**src/rtl/mux_sync_pkg.sv**
```systemverilog
// ---------------------------------------------------------------------------
// mux_sync_pkg
// Shared definitions for the mux-recirculation synchronizer family: the
// launcher FSM state encoding and the default data width / timing constants,
// so the launcher, the synchronizer and their benches all agree.
// ---------------------------------------------------------------------------
package mux_sync_pkg;

    typedef enum logic [1:0] {
        IDLE  = 2'd0,
        HOLD  = 2'd1,
        GUARD = 2'd2
    } state_t;

    localparam int DEF_DW           = 8;
    localparam int DEF_HOLD_CYCLES  = 9;   // 3 clkb periods at 1:3 clka:clkb
    localparam int DEF_GUARD_CYCLES = 6;

    function automatic int max_int(input int a, input int b);
        return (a > b) ? a : b;
    endfunction

endpackage

```
**src/rtl/mux_sync_launcher_sync_2ff.sv**
```systemverilog
// ---------------------------------------------------------------------------
// sync_2ff
// Plain 1-bit two-flop level synchronizer. Used by the launcher to bring the
// destination acknowledge into clka; equally usable on the destination side.
// Ports:
//   clk  in  destination clock
//   rst  in  asynchronous active-high reset (output resets to 0)
//   d    in  asynchronous level
//   q    out synchronized level, two clk edges of latency
// ---------------------------------------------------------------------------
module sync_2ff (
    input  logic clk,
    input  logic rst,
    input  logic d,
    output logic q
);

    logic meta_r;

    // Two-stage capture; the first stage may go metastable, the second filters it.
    always_ff @(posedge clk or posedge rst) begin
        if (rst) begin
            meta_r <= 1'b0;
            q      <= 1'b0;
        end else begin
            meta_r <= d;
            q      <= meta_r;
        end
    end

endmodule

```
**src/rtl/mux_sync_launcher.sv**
```systemverilog
// ---------------------------------------------------------------------------
// mux_sync_launcher
// clka-side launcher feeding a mux-recirculation N-flop synchronizer. Accepts
// a word over valid/ready, then raises en for HOLD_CYCLES clka cycles and
// keeps data frozen for GUARD_CYCLES more so the slower clkb side never sees
// data move while en (or its synchronized copy) may still be in flight.
//
// Optional feature macro: MUX_LAUNCH_ACK_EN
//   When defined, ack_b (clkb level) is synchronized into clka and the
//   count-based exits additionally wait for ack high (HOLD) and ack low
//   (GUARD), forming a 4-phase handshake.
//
// Ports:
//   clka      in   source clock
//   rsta      in   asynchronous active-high reset
//   in_valid  in   upstream word valid
//   in_ready  out  launcher can accept (IDLE and not in reset)
//   in_data   in   upstream word [DW-1:0]
//   en        out  registered enable to the synchronizer
//   data      out  registered data to the synchronizer [DW-1:0]
//   busy      out  registered, high whenever state != IDLE
//   ack_b     in   destination acknowledge level (only with MUX_LAUNCH_ACK_EN)
// ---------------------------------------------------------------------------
module mux_sync_launcher
    import mux_sync_pkg::*;
#(
    parameter int DW           = DEF_DW,
    parameter int HOLD_CYCLES  = DEF_HOLD_CYCLES,
    parameter int GUARD_CYCLES = DEF_GUARD_CYCLES,
    localparam int CNT_W       = $clog2(max_int(HOLD_CYCLES, GUARD_CYCLES) + 1)
) (
    input  logic          clka,
    input  logic          rsta,
    input  logic          in_valid,
    output logic          in_ready,
    input  logic [DW-1:0] in_data,
    output logic          en,
    output logic [DW-1:0] data,
`ifdef MUX_LAUNCH_ACK_EN
    input  logic          ack_b,
`endif
    output logic          busy
);

    // Reload values; GUARD reload is clamped so a zero guard never underflows.
    localparam logic [CNT_W-1:0] HOLD_LD  = CNT_W'(HOLD_CYCLES - 1);
    localparam logic [CNT_W-1:0] GUARD_LD = CNT_W'((GUARD_CYCLES > 0) ? (GUARD_CYCLES - 1) : 0);

    state_t           state_r;
    state_t           state_nx_s;
    logic [CNT_W-1:0] cnt_r;
    logic [CNT_W-1:0] cnt_nx_s;
    logic             en_nx_s;
    logic [DW-1:0]    data_nx_s;
    logic             hold_release_s;
    logic             guard_release_s;

`ifdef MUX_LAUNCH_ACK_EN
    logic ack_s;

    sync_2ff u_ack_sync (
        .clk (clka),
        .rst (rsta),
        .d   (ack_b),
        .q   (ack_s)
    );

    assign hold_release_s  = ack_s;
    assign guard_release_s = ~ack_s;
`else
    assign hold_release_s  = 1'b1;
    assign guard_release_s = 1'b1;
`endif

    // Ready is a pure function of state, masked while reset is asserted.
    assign in_ready = (state_r == IDLE) & ~rsta;

    // Next-state, counter, en and data decode.
    always_comb begin
        state_nx_s = state_r;
        cnt_nx_s   = cnt_r;
        en_nx_s    = en;
        data_nx_s  = data;
        case (state_r)
            IDLE: begin
                if (in_valid && in_ready) begin
                    data_nx_s  = in_data;
                    en_nx_s    = 1'b1;
                    cnt_nx_s   = HOLD_LD;
                    state_nx_s = HOLD;
                end else begin
                    en_nx_s    = 1'b0;
                end
            end
            HOLD: begin
                if (cnt_r != '0) begin
                    cnt_nx_s = cnt_r - CNT_W'(1);
                end else if (hold_release_s) begin
                    en_nx_s = 1'b0;
                    if (GUARD_CYCLES == 0) begin
                        cnt_nx_s   = '0;
                        state_nx_s = IDLE;
                    end else begin
                        cnt_nx_s   = GUARD_LD;
                        state_nx_s = GUARD;
                    end
                end else begin
                    // waiting for the destination acknowledge
                    en_nx_s = 1'b1;
                end
            end
            GUARD: begin
                if (cnt_r != '0) begin
                    cnt_nx_s = cnt_r - CNT_W'(1);
                end else if (guard_release_s) begin
                    state_nx_s = IDLE;
                end else begin
                    state_nx_s = GUARD;
                end
            end
            default: begin
                state_nx_s = IDLE;
                cnt_nx_s   = '0;
                en_nx_s    = 1'b0;
            end
        endcase
    end

    // State, counter and all synchronizer-facing outputs are flops.
    always_ff @(posedge clka or posedge rsta) begin
        if (rsta) begin
            state_r <= IDLE;
            cnt_r   <= '0;
            en      <= 1'b0;
            data    <= '0;
            busy    <= 1'b0;
        end else begin
            state_r <= state_nx_s;
            cnt_r   <= cnt_nx_s;
            en      <= en_nx_s;
            data    <= data_nx_s;
            busy    <= (state_nx_s != IDLE);
        end
    end

endmodule

```
**config.mk**
```make
export PLATFORM = ihp-sg13g2
export DESIGN_NAME = mux_sync_launcher
export DESIGN_NICKNAME = d
export VERILOG_FILES = /design/src/rtl/mux_sync_pkg.sv /design/src/rtl/mux_sync_launcher_sync_2ff.sv /design/src/rtl/mux_sync_launcher.sv
export SDC_FILE = /design/constraint.sdc
export NUM_CORES = 1
export LEC_CHECK = 0
export BUFFER_PORTS_ARGS = -buffer_cell sg13g2_buf_2
export CAP_MARGIN = 10
export CORE_AREA = 20 20 83 86
export DETAILED_ROUTE_END_ITERATION = 10
export DIE_AREA = 0 0 103 106
export PLACE_DENSITY_LB_ADDON = 0.08
export RECOVER_POWER = 50
export SYNTH_ARGS = -nofsm -noshare
export SYNTH_HDL_FRONTEND = slang
export SYNTH_SLANG_ARGS = --single-unit
```
**constraint.sdc**
```tcl
create_clock -name clka -period 0.9 [get_ports clka]
set_clock_uncertainty 0.1 [all_clocks]
set_input_delay 0.18 -clock clka [delete_from_list [all_inputs] [get_ports clka]]
set_output_delay 0.18 -clock clka [all_outputs]
set_load 0.01 [all_outputs]
```
After elaboration in Yosys (flattened, before gate mapping)
Index checks and enable logic that the tools add are counted.
- logic and storage cells: 32
- output and inout bits: 11
- flip-flop bits (word level): 16
- equality and inequality tests: 5
- muxes and demuxes: 11
- bitwise gates (word level): 3
- reduce and logical (&&, ||, !) cells: 7
- add/sub/neg operators: 1
- operators by type and width (operator ; count):
    $mux W4 ; 3
    $pmux W4 S3 ; 1
    $mux W2 ; 3
    $pmux W2 S3 ; 1
    $reduce_and A2 Y1 ; 3
    $ne A2 B2 Y1 const B ; 2
    $reduce_bool A4 Y1 ; 1
    $sub A4 B1 Y4 const B ; 1
    $pmux W1 S3 ; 1
    $eq A2 B1 Y1 const B ; 1
    $eq A2 B2 Y1 const B ; 1
    $logic_not A2 Y1 ; 1
    $mux W1 ; 2
    $ne A2 B1 Y1 const B ; 1
    $not A1 Y1 ; 2
    $reduce_bool A2 Y1 ; 1
    $and A1 B1 Y1 ; 1
    $logic_and A1 B1 Y1 ; 1

Depth between registers and ports, before layout
Gate-level depths: netlist (run 1).
- depth in word-level cells: 6
- depth in mapped cells: 5
- depth with buffers taken out: 4

Worst setup path after synthesis (run 1)
OpenSTA, ideal clock, no wires.
- path type: register to register
- start: reg state_r[1]
- end: reg data[0]
- arrival time: 0.747 ns
- library setup time: 0.118 ns
- cell stages (with the launch flop): 5
- required time: 0.682 ns
- path buffers: 1
- slack: -0.066 ns
- path through: dfrbpq_1 > nor3_2 > nand2_2 > buf_4 > mux2_1
- longest elaborated chain between the ends: 4
- RTL lines (element ; RTL line ; text):
    start, declared ; mux_sync_launcher.sv:49 ; state_t state_r;
    start signal, assigned ; mux_sync_launcher.sv:138 ; state_r <= state_nx_s;
    $logic_not A2 Y1 ; mux_sync_launcher.sv:76 ; assign in_ready = (state_r == IDLE) & ~rsta;
    $and A1 B1 Y1 ; mux_sync_launcher.sv:76 ;
    net in_ready ; mux_sync_launcher.sv:35 ; output logic in_ready,
    $logic_and A1 B1 Y1 ; mux_sync_launcher.sv:86 ; if (in_valid && in_ready) begin
    $reduce_and A2 Y1 (no source line) ; n/a ;
    end signal, assigned ; mux_sync_launcher.sv:141 ; data <= data_nx_s;
    end, declared ; mux_sync_launcher.sv:38 ; output logic [DW-1:0] data,
The timed path passes the listed nets, and every way through them passes these cells.
A chain may end at the register's enable or synchronous reset.

Final worst setup path (run 1)
- start: reg state_r[1]
- end: reg data[6]
- longest elaborated chain between the ends: 4
- RTL lines (element ; RTL line):
    $logic_not A2 Y1 (*) ; mux_sync_launcher.sv:76, mux_sync_launcher.sv:84
    $and A1 B1 Y1 ; mux_sync_launcher.sv:76
    $logic_and A1 B1 Y1 ; mux_sync_launcher.sv:86
    $reduce_and A2 Y1 (no source line) (*) ; n/a
Mark *: on every way between the ends. The rest lies on a longest branch, timed or not.

==> flow_metrics.env, run 1 <==
export IMPL_numPortBuffers=21
export IMPL_status="finished, violations left"
export IMPL_utilization_pct=47.69
export IMPL_cp_arrival_ns=0.93
export IMPL_antenna_found_initial=0
export IMPL_crit_reg2reg_capture="data[6]"
export IMPL_path_cells="nor3_2 > buf_1 > nand2_2 > buf_4 > mux2_1"
export IMPL_power_frac_seq_pct=51.9
export IMPL_register_area_um2=794.7
export IMPL_placed_cell_area_mm2=0.001657
export IMPL_start_kind="flop"
export IMPL_antenna_left=0
export IMPL_drv_cap=0
export IMPL_finalCriticalPeriod_ns=0.9659
export IMPL_postLayoutCellArea_mm2=0.001800
export IMPL_metal4_usage_pct=0
export IMPL_die_h_um=106
export IMPL_yosysUniqueCellTypes=20
export IMPL_hpwl_mm=1.994
export IMPL_cts_tree="built"
export IMPL_area_growth_pct=34.24
export IMPL_crit_family="buffers and inverters"
export IMPL_synthCells=66
export IMPL_track_usage_pct=3.824
export IMPL_drv_fanout=0
export IMPL_power_frac_clock_pct=9.8
export IMPL_reg2reg_depth=5
export IMPL_syn_nets=77
export IMPL_worstSetupEndpointType="flop"
export IMPL_peakVddDrop_mv=10.02
export IMPL_multi_input_area_um2=495.3
export IMPL_cp_depth=5
export IMPL_p_sw_mw=0.8207
export IMPL_finalSetupViolations=14
export IMPL_hold_viol=0
export IMPL_dieArea_mm2=0.01092
export IMPL_leakage_nw=131.7
export IMPL_grt_max_degree=7
export IMPL_place_inst=104
export IMPL_r2r_start="state_r[1]"
export IMPL_holdBufCountCts=0
export IMPL_worstSetupPathType="reg -> reg"
export IMPL_use_metal2_pct=9.333
export IMPL_cts_buffers=5
export IMPL_synth_yosys_warnings=1
export IMPL_layout_drive_gt1_share_pct=41.03
export IMPL_synthTopCellsByArea="dfrbpq_1 (58%), mux2_1 (11%), o21ai_1 (5.4%), a21oi_1 (2.7%), nand2b_1 (2.7%)"
export IMPL_core_mm2=0.003774
export IMPL_synth_top_area_share_pct=58.46
export IMPL_min_to="data[0]"
export IMPL_netlist_area_mm2=0.001341
export IMPL_grt_pass1_wl_mm=4.204
export IMPL_drc=0
export IMPL_totalPowerFinal_mw=3.056
export IMPL_cts_root_buffer="buf_2"
export IMPL_crit_path_top_delay_cell="dfrbpq_2"
export IMPL_first_global_vias=643
export IMPL_preCtsSetupSlack_ns=-0.03753
export IMPL_worst_pin_slew_ns=0.1731
export IMPL_max_stage_delay_ns=0.20
export IMPL_synth_area_per_cell_um2=20.32
export IMPL_start_util_pct=35.53
export IMPL_violations="setup timing"
export IMPL_hold_path_class="in -> reg"
export IMPL_max_freq_ghz=1.035
export IMPL_postLayoutSetupSlackWorst_ns=-0.06587
export IMPL_worstPathMaxFanout=4
export IMPL_insertion_delay_ns=0.19
export IMPL_r2r_setup_slack_ns=-0.07
export IMPL_synth_top_cell_by_area="dfrbpq_1"
export IMPL_drtIter0Drc=24
export IMPL_wl_mm=2.645
export IMPL_gp_congestion=0.4869
export IMPL_grt_overflow=0
export IMPL_power_density_mw_per_mm2=1698
export IMPL_wl_per_cell_um=22.61
export IMPL_tapcell_inserted=0
export IMPL_fin_tns_setup_ns=-0.5771
export IMPL_io_pins=22
export IMPL_clock_path_buffers=2
export IMPL_p_sw_share_pct=26.85
export IMPL_dr_pass1_iters=2
export IMPL_comb_power_share_pct=38.3
export IMPL_grtUsagemetal3_pct=6.386
export IMPL_dr_total_vias=634
export IMPL_viasPerCell=5.419
export IMPL_fin_cells=117
export IMPL_clock_sinks=16
export IMPL_hold_slack_ns=0.08540
export IMPL_rsz0062_at_grt="yes"
export IMPL_fillers=238
export IMPL_max_slew_margin_pct=93.10
export IMPL_clk_pin_slew_ns=0.05
export IMPL_synth_seq_cells=16
export IMPL_rows=16
export IMPL_die_w_um=103
export IMPL_cp_data_required_time_ns=0.87
export IMPL_grt_most_used_layer="Metal2"
export IMPL_internal_power_mw=2.235
export IMPL_ys_seq_area_share_pct=58.46
export IMPL_n_antenna_cell=0
export IMPL_htree_num_levels=2
export IMPL_period_share_pct=107.3
export IMPL_nets=128
export IMPL_whs_path_depth=2
export IMPL_hp_start="in_data[0]"
export IMPL_drv_slew=0
export IMPL_path_buf_inv=2
==> Yosys cell counts <==
cell and number:
o21ai_1 8, a221oi_1 1, nand2_2 2, buf_8 1, nor2_1 3, a22oi_1 1, nand2_1 3, or2_2 2
a21o_1 1, nand2b_1 4, buf_4 1, nand3_1 1, a21oi_1 4, nor3_2 1, nor4_1 1, mux2_1 8
inv_1 5, dfrbpq_1 16, nor2b_1 2, nor4_2 1
==> cell type report <==
type	count	share of cell area [%]
repair buffers	46	23.49
inverters	5	1.512
multi-input cells	43	27.52
flip-flops and latches	16	44.15
clock buffers	7	3.327
==> flip-flops by register name, indices dropped and copies added, names as in the netlist <==
signal	count
data	8
state_r	2
busy	1
en	1
cnt_r	4
==> power by group through the flow <==
stage	clock, mW	sequential, mW	combinational, mW
2_1_floorplan	0	1.67	0.593
3_3_place_gp	0	1.63	1.03
3_5_place_dp	0	1.63	1.03
4_1_cts	0.307	1.59	1.14
5_1_grt	0.345	1.62	1.29
6_report	0.299	1.59	1.17
==> worst max path at each step <==
stage / start / endpoint
floorplan: state_r[1] / data[0]
global placement: rsta / cnt_r[2]
detailed placement: rsta / cnt_r[2]
CTS: state_r[1] / in_ready
global route: state_r[1] / in_ready
finish: state_r[1] / data[6]
==> cells in the final DEF (no fill, tap or decap), types with 3 or more instances in the layout <==
cell / netlist / final
nor2_1: 3 / 3
dfrbpq_1: 16 / 10
buf_1: 0 / 18
nand2b_1: 4 / 4
dfrbpq_2: 0 / 6
o21ai_1: 8 / 8
a21oi_1: 4 / 4
inv_1: 5 / 5
mux2_1: 8 / 8
buf_2: 0 / 32
nand2_1: 3 / 3
==> logic make-up after synthesis <==
logic type	share of synthesized area [%]
and+or+nand+nor	14.89
DFF	58.46
AOI/OAI and AO/OA	10.96
muxes	10.83
buffers and inverters	4.872
==> metal layers <==
layer / vias up / share of wire [%] / wire length [um]
Metal1: 344 / - / -
Metal2: 284 / 49 / 1301
Metal3: 6 / 50 / 1316
Metal4: 0 / 1.1 / 28
Metal5: - / 0 / 0
==> repair_timing <==
action / CTS / global route
pin swaps: 3 / 4
resized for setup: 7 / 4
setup buffers: 4 / 2
setup endpoints to repair: 8 / 17
Note: power is estimated with default switching activity, not from simulation.
==> inputs of run 2 (changes only) <==
REMOVE_ABC_BUFFERS = 1   (was unset)
==> run 2 against run 1 <==
The run still ends with setup timing unresolved; sequential cell count unchanged; final area up 5.1%; combinational power up 19%; clock-buffer cell count down 2; clock power down 13%; global-route usage down 0.24 points; die area unchanged; sequential power about the same; largest cell class unchanged; register-to-register slack better by 0.05 ns.
==> flow_metrics.env, run 2 (same netlist as run 1, synthesis figures left out) <==
export IMPL_nets=131
export IMPL_cp_data_required_time_ns=0.62
export IMPL_final_common_cell="buf_2"
export IMPL_whs_path_depth=2
export IMPL_drv_fanout=0
export IMPL_start_kind="flop"
export IMPL_status="finished, violations left"
export IMPL_clock_sinks=16
export IMPL_hp_start="in_data[6]"
export IMPL_first_global_vias=657
export IMPL_place_inst=108
export IMPL_grt_max_degree=9
export IMPL_area_growth_pct=41.14
export IMPL_placed_cell_area_mm2=0.001716
export IMPL_power_density_mw_per_mm2=1707
export IMPL_max_slew_margin_pct=91.39
export IMPL_layout_common_cells="buf_2 (31), buf_1 (16), dfrbpq_1 (13)"
export IMPL_violations="setup timing"
export IMPL_grt_pass1_wl_mm=4.082
export IMPL_worstSetupPathType="reg -> out"
export IMPL_path_buf_inv=2
export IMPL_die_w_um=103
export IMPL_grt_overflow=0
export IMPL_drc=0
export IMPL_antenna_found_initial=0
export IMPL_start_util_pct=35.53
export IMPL_wl_mm=2.600
export IMPL_reg2reg_depth=5
export IMPL_worst_pin_slew_ns=0.2158
export IMPL_crit_family="flip-flops"
export IMPL_hold_path_class="in -> reg"
export IMPL_wl_per_cell_um=22.03
export IMPL_crit_path_top_delay_cell="dfrbpq_2"
export IMPL_finalSetupViolations=14
export IMPL_drv_slew=0
export IMPL_clock_path_buffers=2
export IMPL_fillers=228
export IMPL_largest_reg_flops=8
export IMPL_cts_buffers=5
export IMPL_layout_drive_gt1_share_pct=44.92
export IMPL_clk_pin_slew_ns=0.05
export IMPL_finalCriticalPeriod_ns=0.9251
export IMPL_worstSetupEndpointType="output port"
export IMPL_peakVddDrop_mv=8.635
export IMPL_postLayoutSetupSlackWorst_ns=-0.02513
export IMPL_r2r_setup_slack_ns=-0.02
export IMPL_drtIter0Drc=8
export IMPL_crit_reg2reg_capture="data[0]"
export IMPL_dieArea_mm2=0.01092
export IMPL_hpwl_mm=1.970
export IMPL_totalPowerFinal_mw=3.231
export IMPL_postLayoutCellArea_mm2=0.001892
export IMPL_core_mm2=0.003774
export IMPL_max_stage_delay_ns=0.20
export IMPL_drv_cap=0
export IMPL_io_pins=22
export IMPL_n_antenna_cell=0
export IMPL_track_usage_pct=3.583
export IMPL_min_to="data[6]"
export IMPL_period_share_pct=102.8
export IMPL_leakage_nw=128.9
export IMPL_worstPathMaxFanout=2
export IMPL_max_freq_ghz=1.081
export IMPL_numPortBuffers=21
export IMPL_reg_top3="data (8), cnt_r (4), state_r (2)"
export IMPL_die_h_um=106
export IMPL_path_cells="nor3_2 > buf_1 > buf_2"
export IMPL_dr_pass1_iters=3
export IMPL_cts_tree="built"
export IMPL_r2r_start="state_r[0]"
export IMPL_viasPerCell=5.178
export IMPL_hold_viol=0
export IMPL_rows=16
export IMPL_regMostFlops="data"
export IMPL_htree_num_levels=2
export IMPL_tapcell_inserted=0
export IMPL_cp_arrival_ns=0.65
export IMPL_cts_root_buffer="buf_2"
export IMPL_fin_cells=118
export IMPL_rsz0062_at_grt="yes"
export IMPL_insertion_delay_ns=0.18
export IMPL_dr_total_vias=611
export IMPL_gp_congestion=0.4722
export IMPL_antenna_left=0
run 2: cell types whose count changed in the layout (fill, tap and decap cells not counted), moves of 2 or more:
cell      change
buf_8         +4
dfrbpq_2      -3
dfrbpq_1      +3
buf_1         -2
run 2: worst max-delay path by stage:
stage | slack [ns] | cells past startpoint | from | end
after floorplan | -0.11 | 3 | state_r[0] | data[0]
after global placement | -0.02 | 5 | rsta | data[1]
after detailed placement | -0.02 | 5 | cnt_r[0] | cnt_r[3]
after CTS | -0.08 | 3 | state_r[0] | in_ready
after global routing | -0.08 | 3 | state_r[0] | in_ready
final | -0.03 | 3 | state_r[0] | in_ready
run 2: layout make-up:
cell class / instances / area (um2) / share of cell area, %
Sequential cell: 16 / 789.3 / 41.71
Multi-Input combinational cell: 43 / 522.5 / 27.61
Timing Repair Buffer: 49 / 508.0 / 26.85
Clock buffer: 5 / 45.36 / 2.397
Inverter: 5 / 27.22 / 1.438
run 2: metal layers:
layer,wire length [um],global-route usage [%],up-vias
Metal5,0,0,-
Metal4,0,0,0
Metal3,1113,5.826,0
Metal2,1487,8.966,267
Metal1,-,-,344
run 2: per-stage QoR:
| step | TNS, ns | hold WS, ns | util (%) | setup slack, ns |
|---|---|---|---|---|
| after floorplan | -1.073 | 0.1847 | - | -0.1085 |
| after global placement | -0.1117 | 0.1930 | 45.48 | -0.01542 |
| after detailed placement | -0.06083 | 0.1907 | 45.48 | -0.01975 |
| after CTS | -0.1223 | 0.07512 | 47.16 | -0.07829 |
| after global routing | -1.000 | 0.05736 | 50.14 | -0.08312 |
| final | -0.1348 | 0.08737 | 50.14 | -0.02513 |
run 2: repair_timing:
| item | in CTS | in global routing |
|---|---|---|
| setup endpoints to repair | 12 | 17 |
| setup buffers | 1 | 4 |
| pin swaps | 7 | 7 |
| gates resized for setup | 5 | 18 |
| hold buffers | 0 | 0 |
run 2: where the power goes:
part | internal (mW) | switching [mW] | total (mW)
logic | 0.804 | 0.585 | 1.39
clock network | 0.110 | 0.149 | 0.259
registers | 1.46 | 0.120 | 1.58
total | 2.38 | 0.854 | 3.23
run 2: worst register-to-register path, stage delays in order, from the launching register on:
cell,delay [ns]
dfrbpq_2,0.20
nor3_2,0.10
buf_2,0.10
nand2_2,0.06
buf_8,0.10
mux2_1,0.13
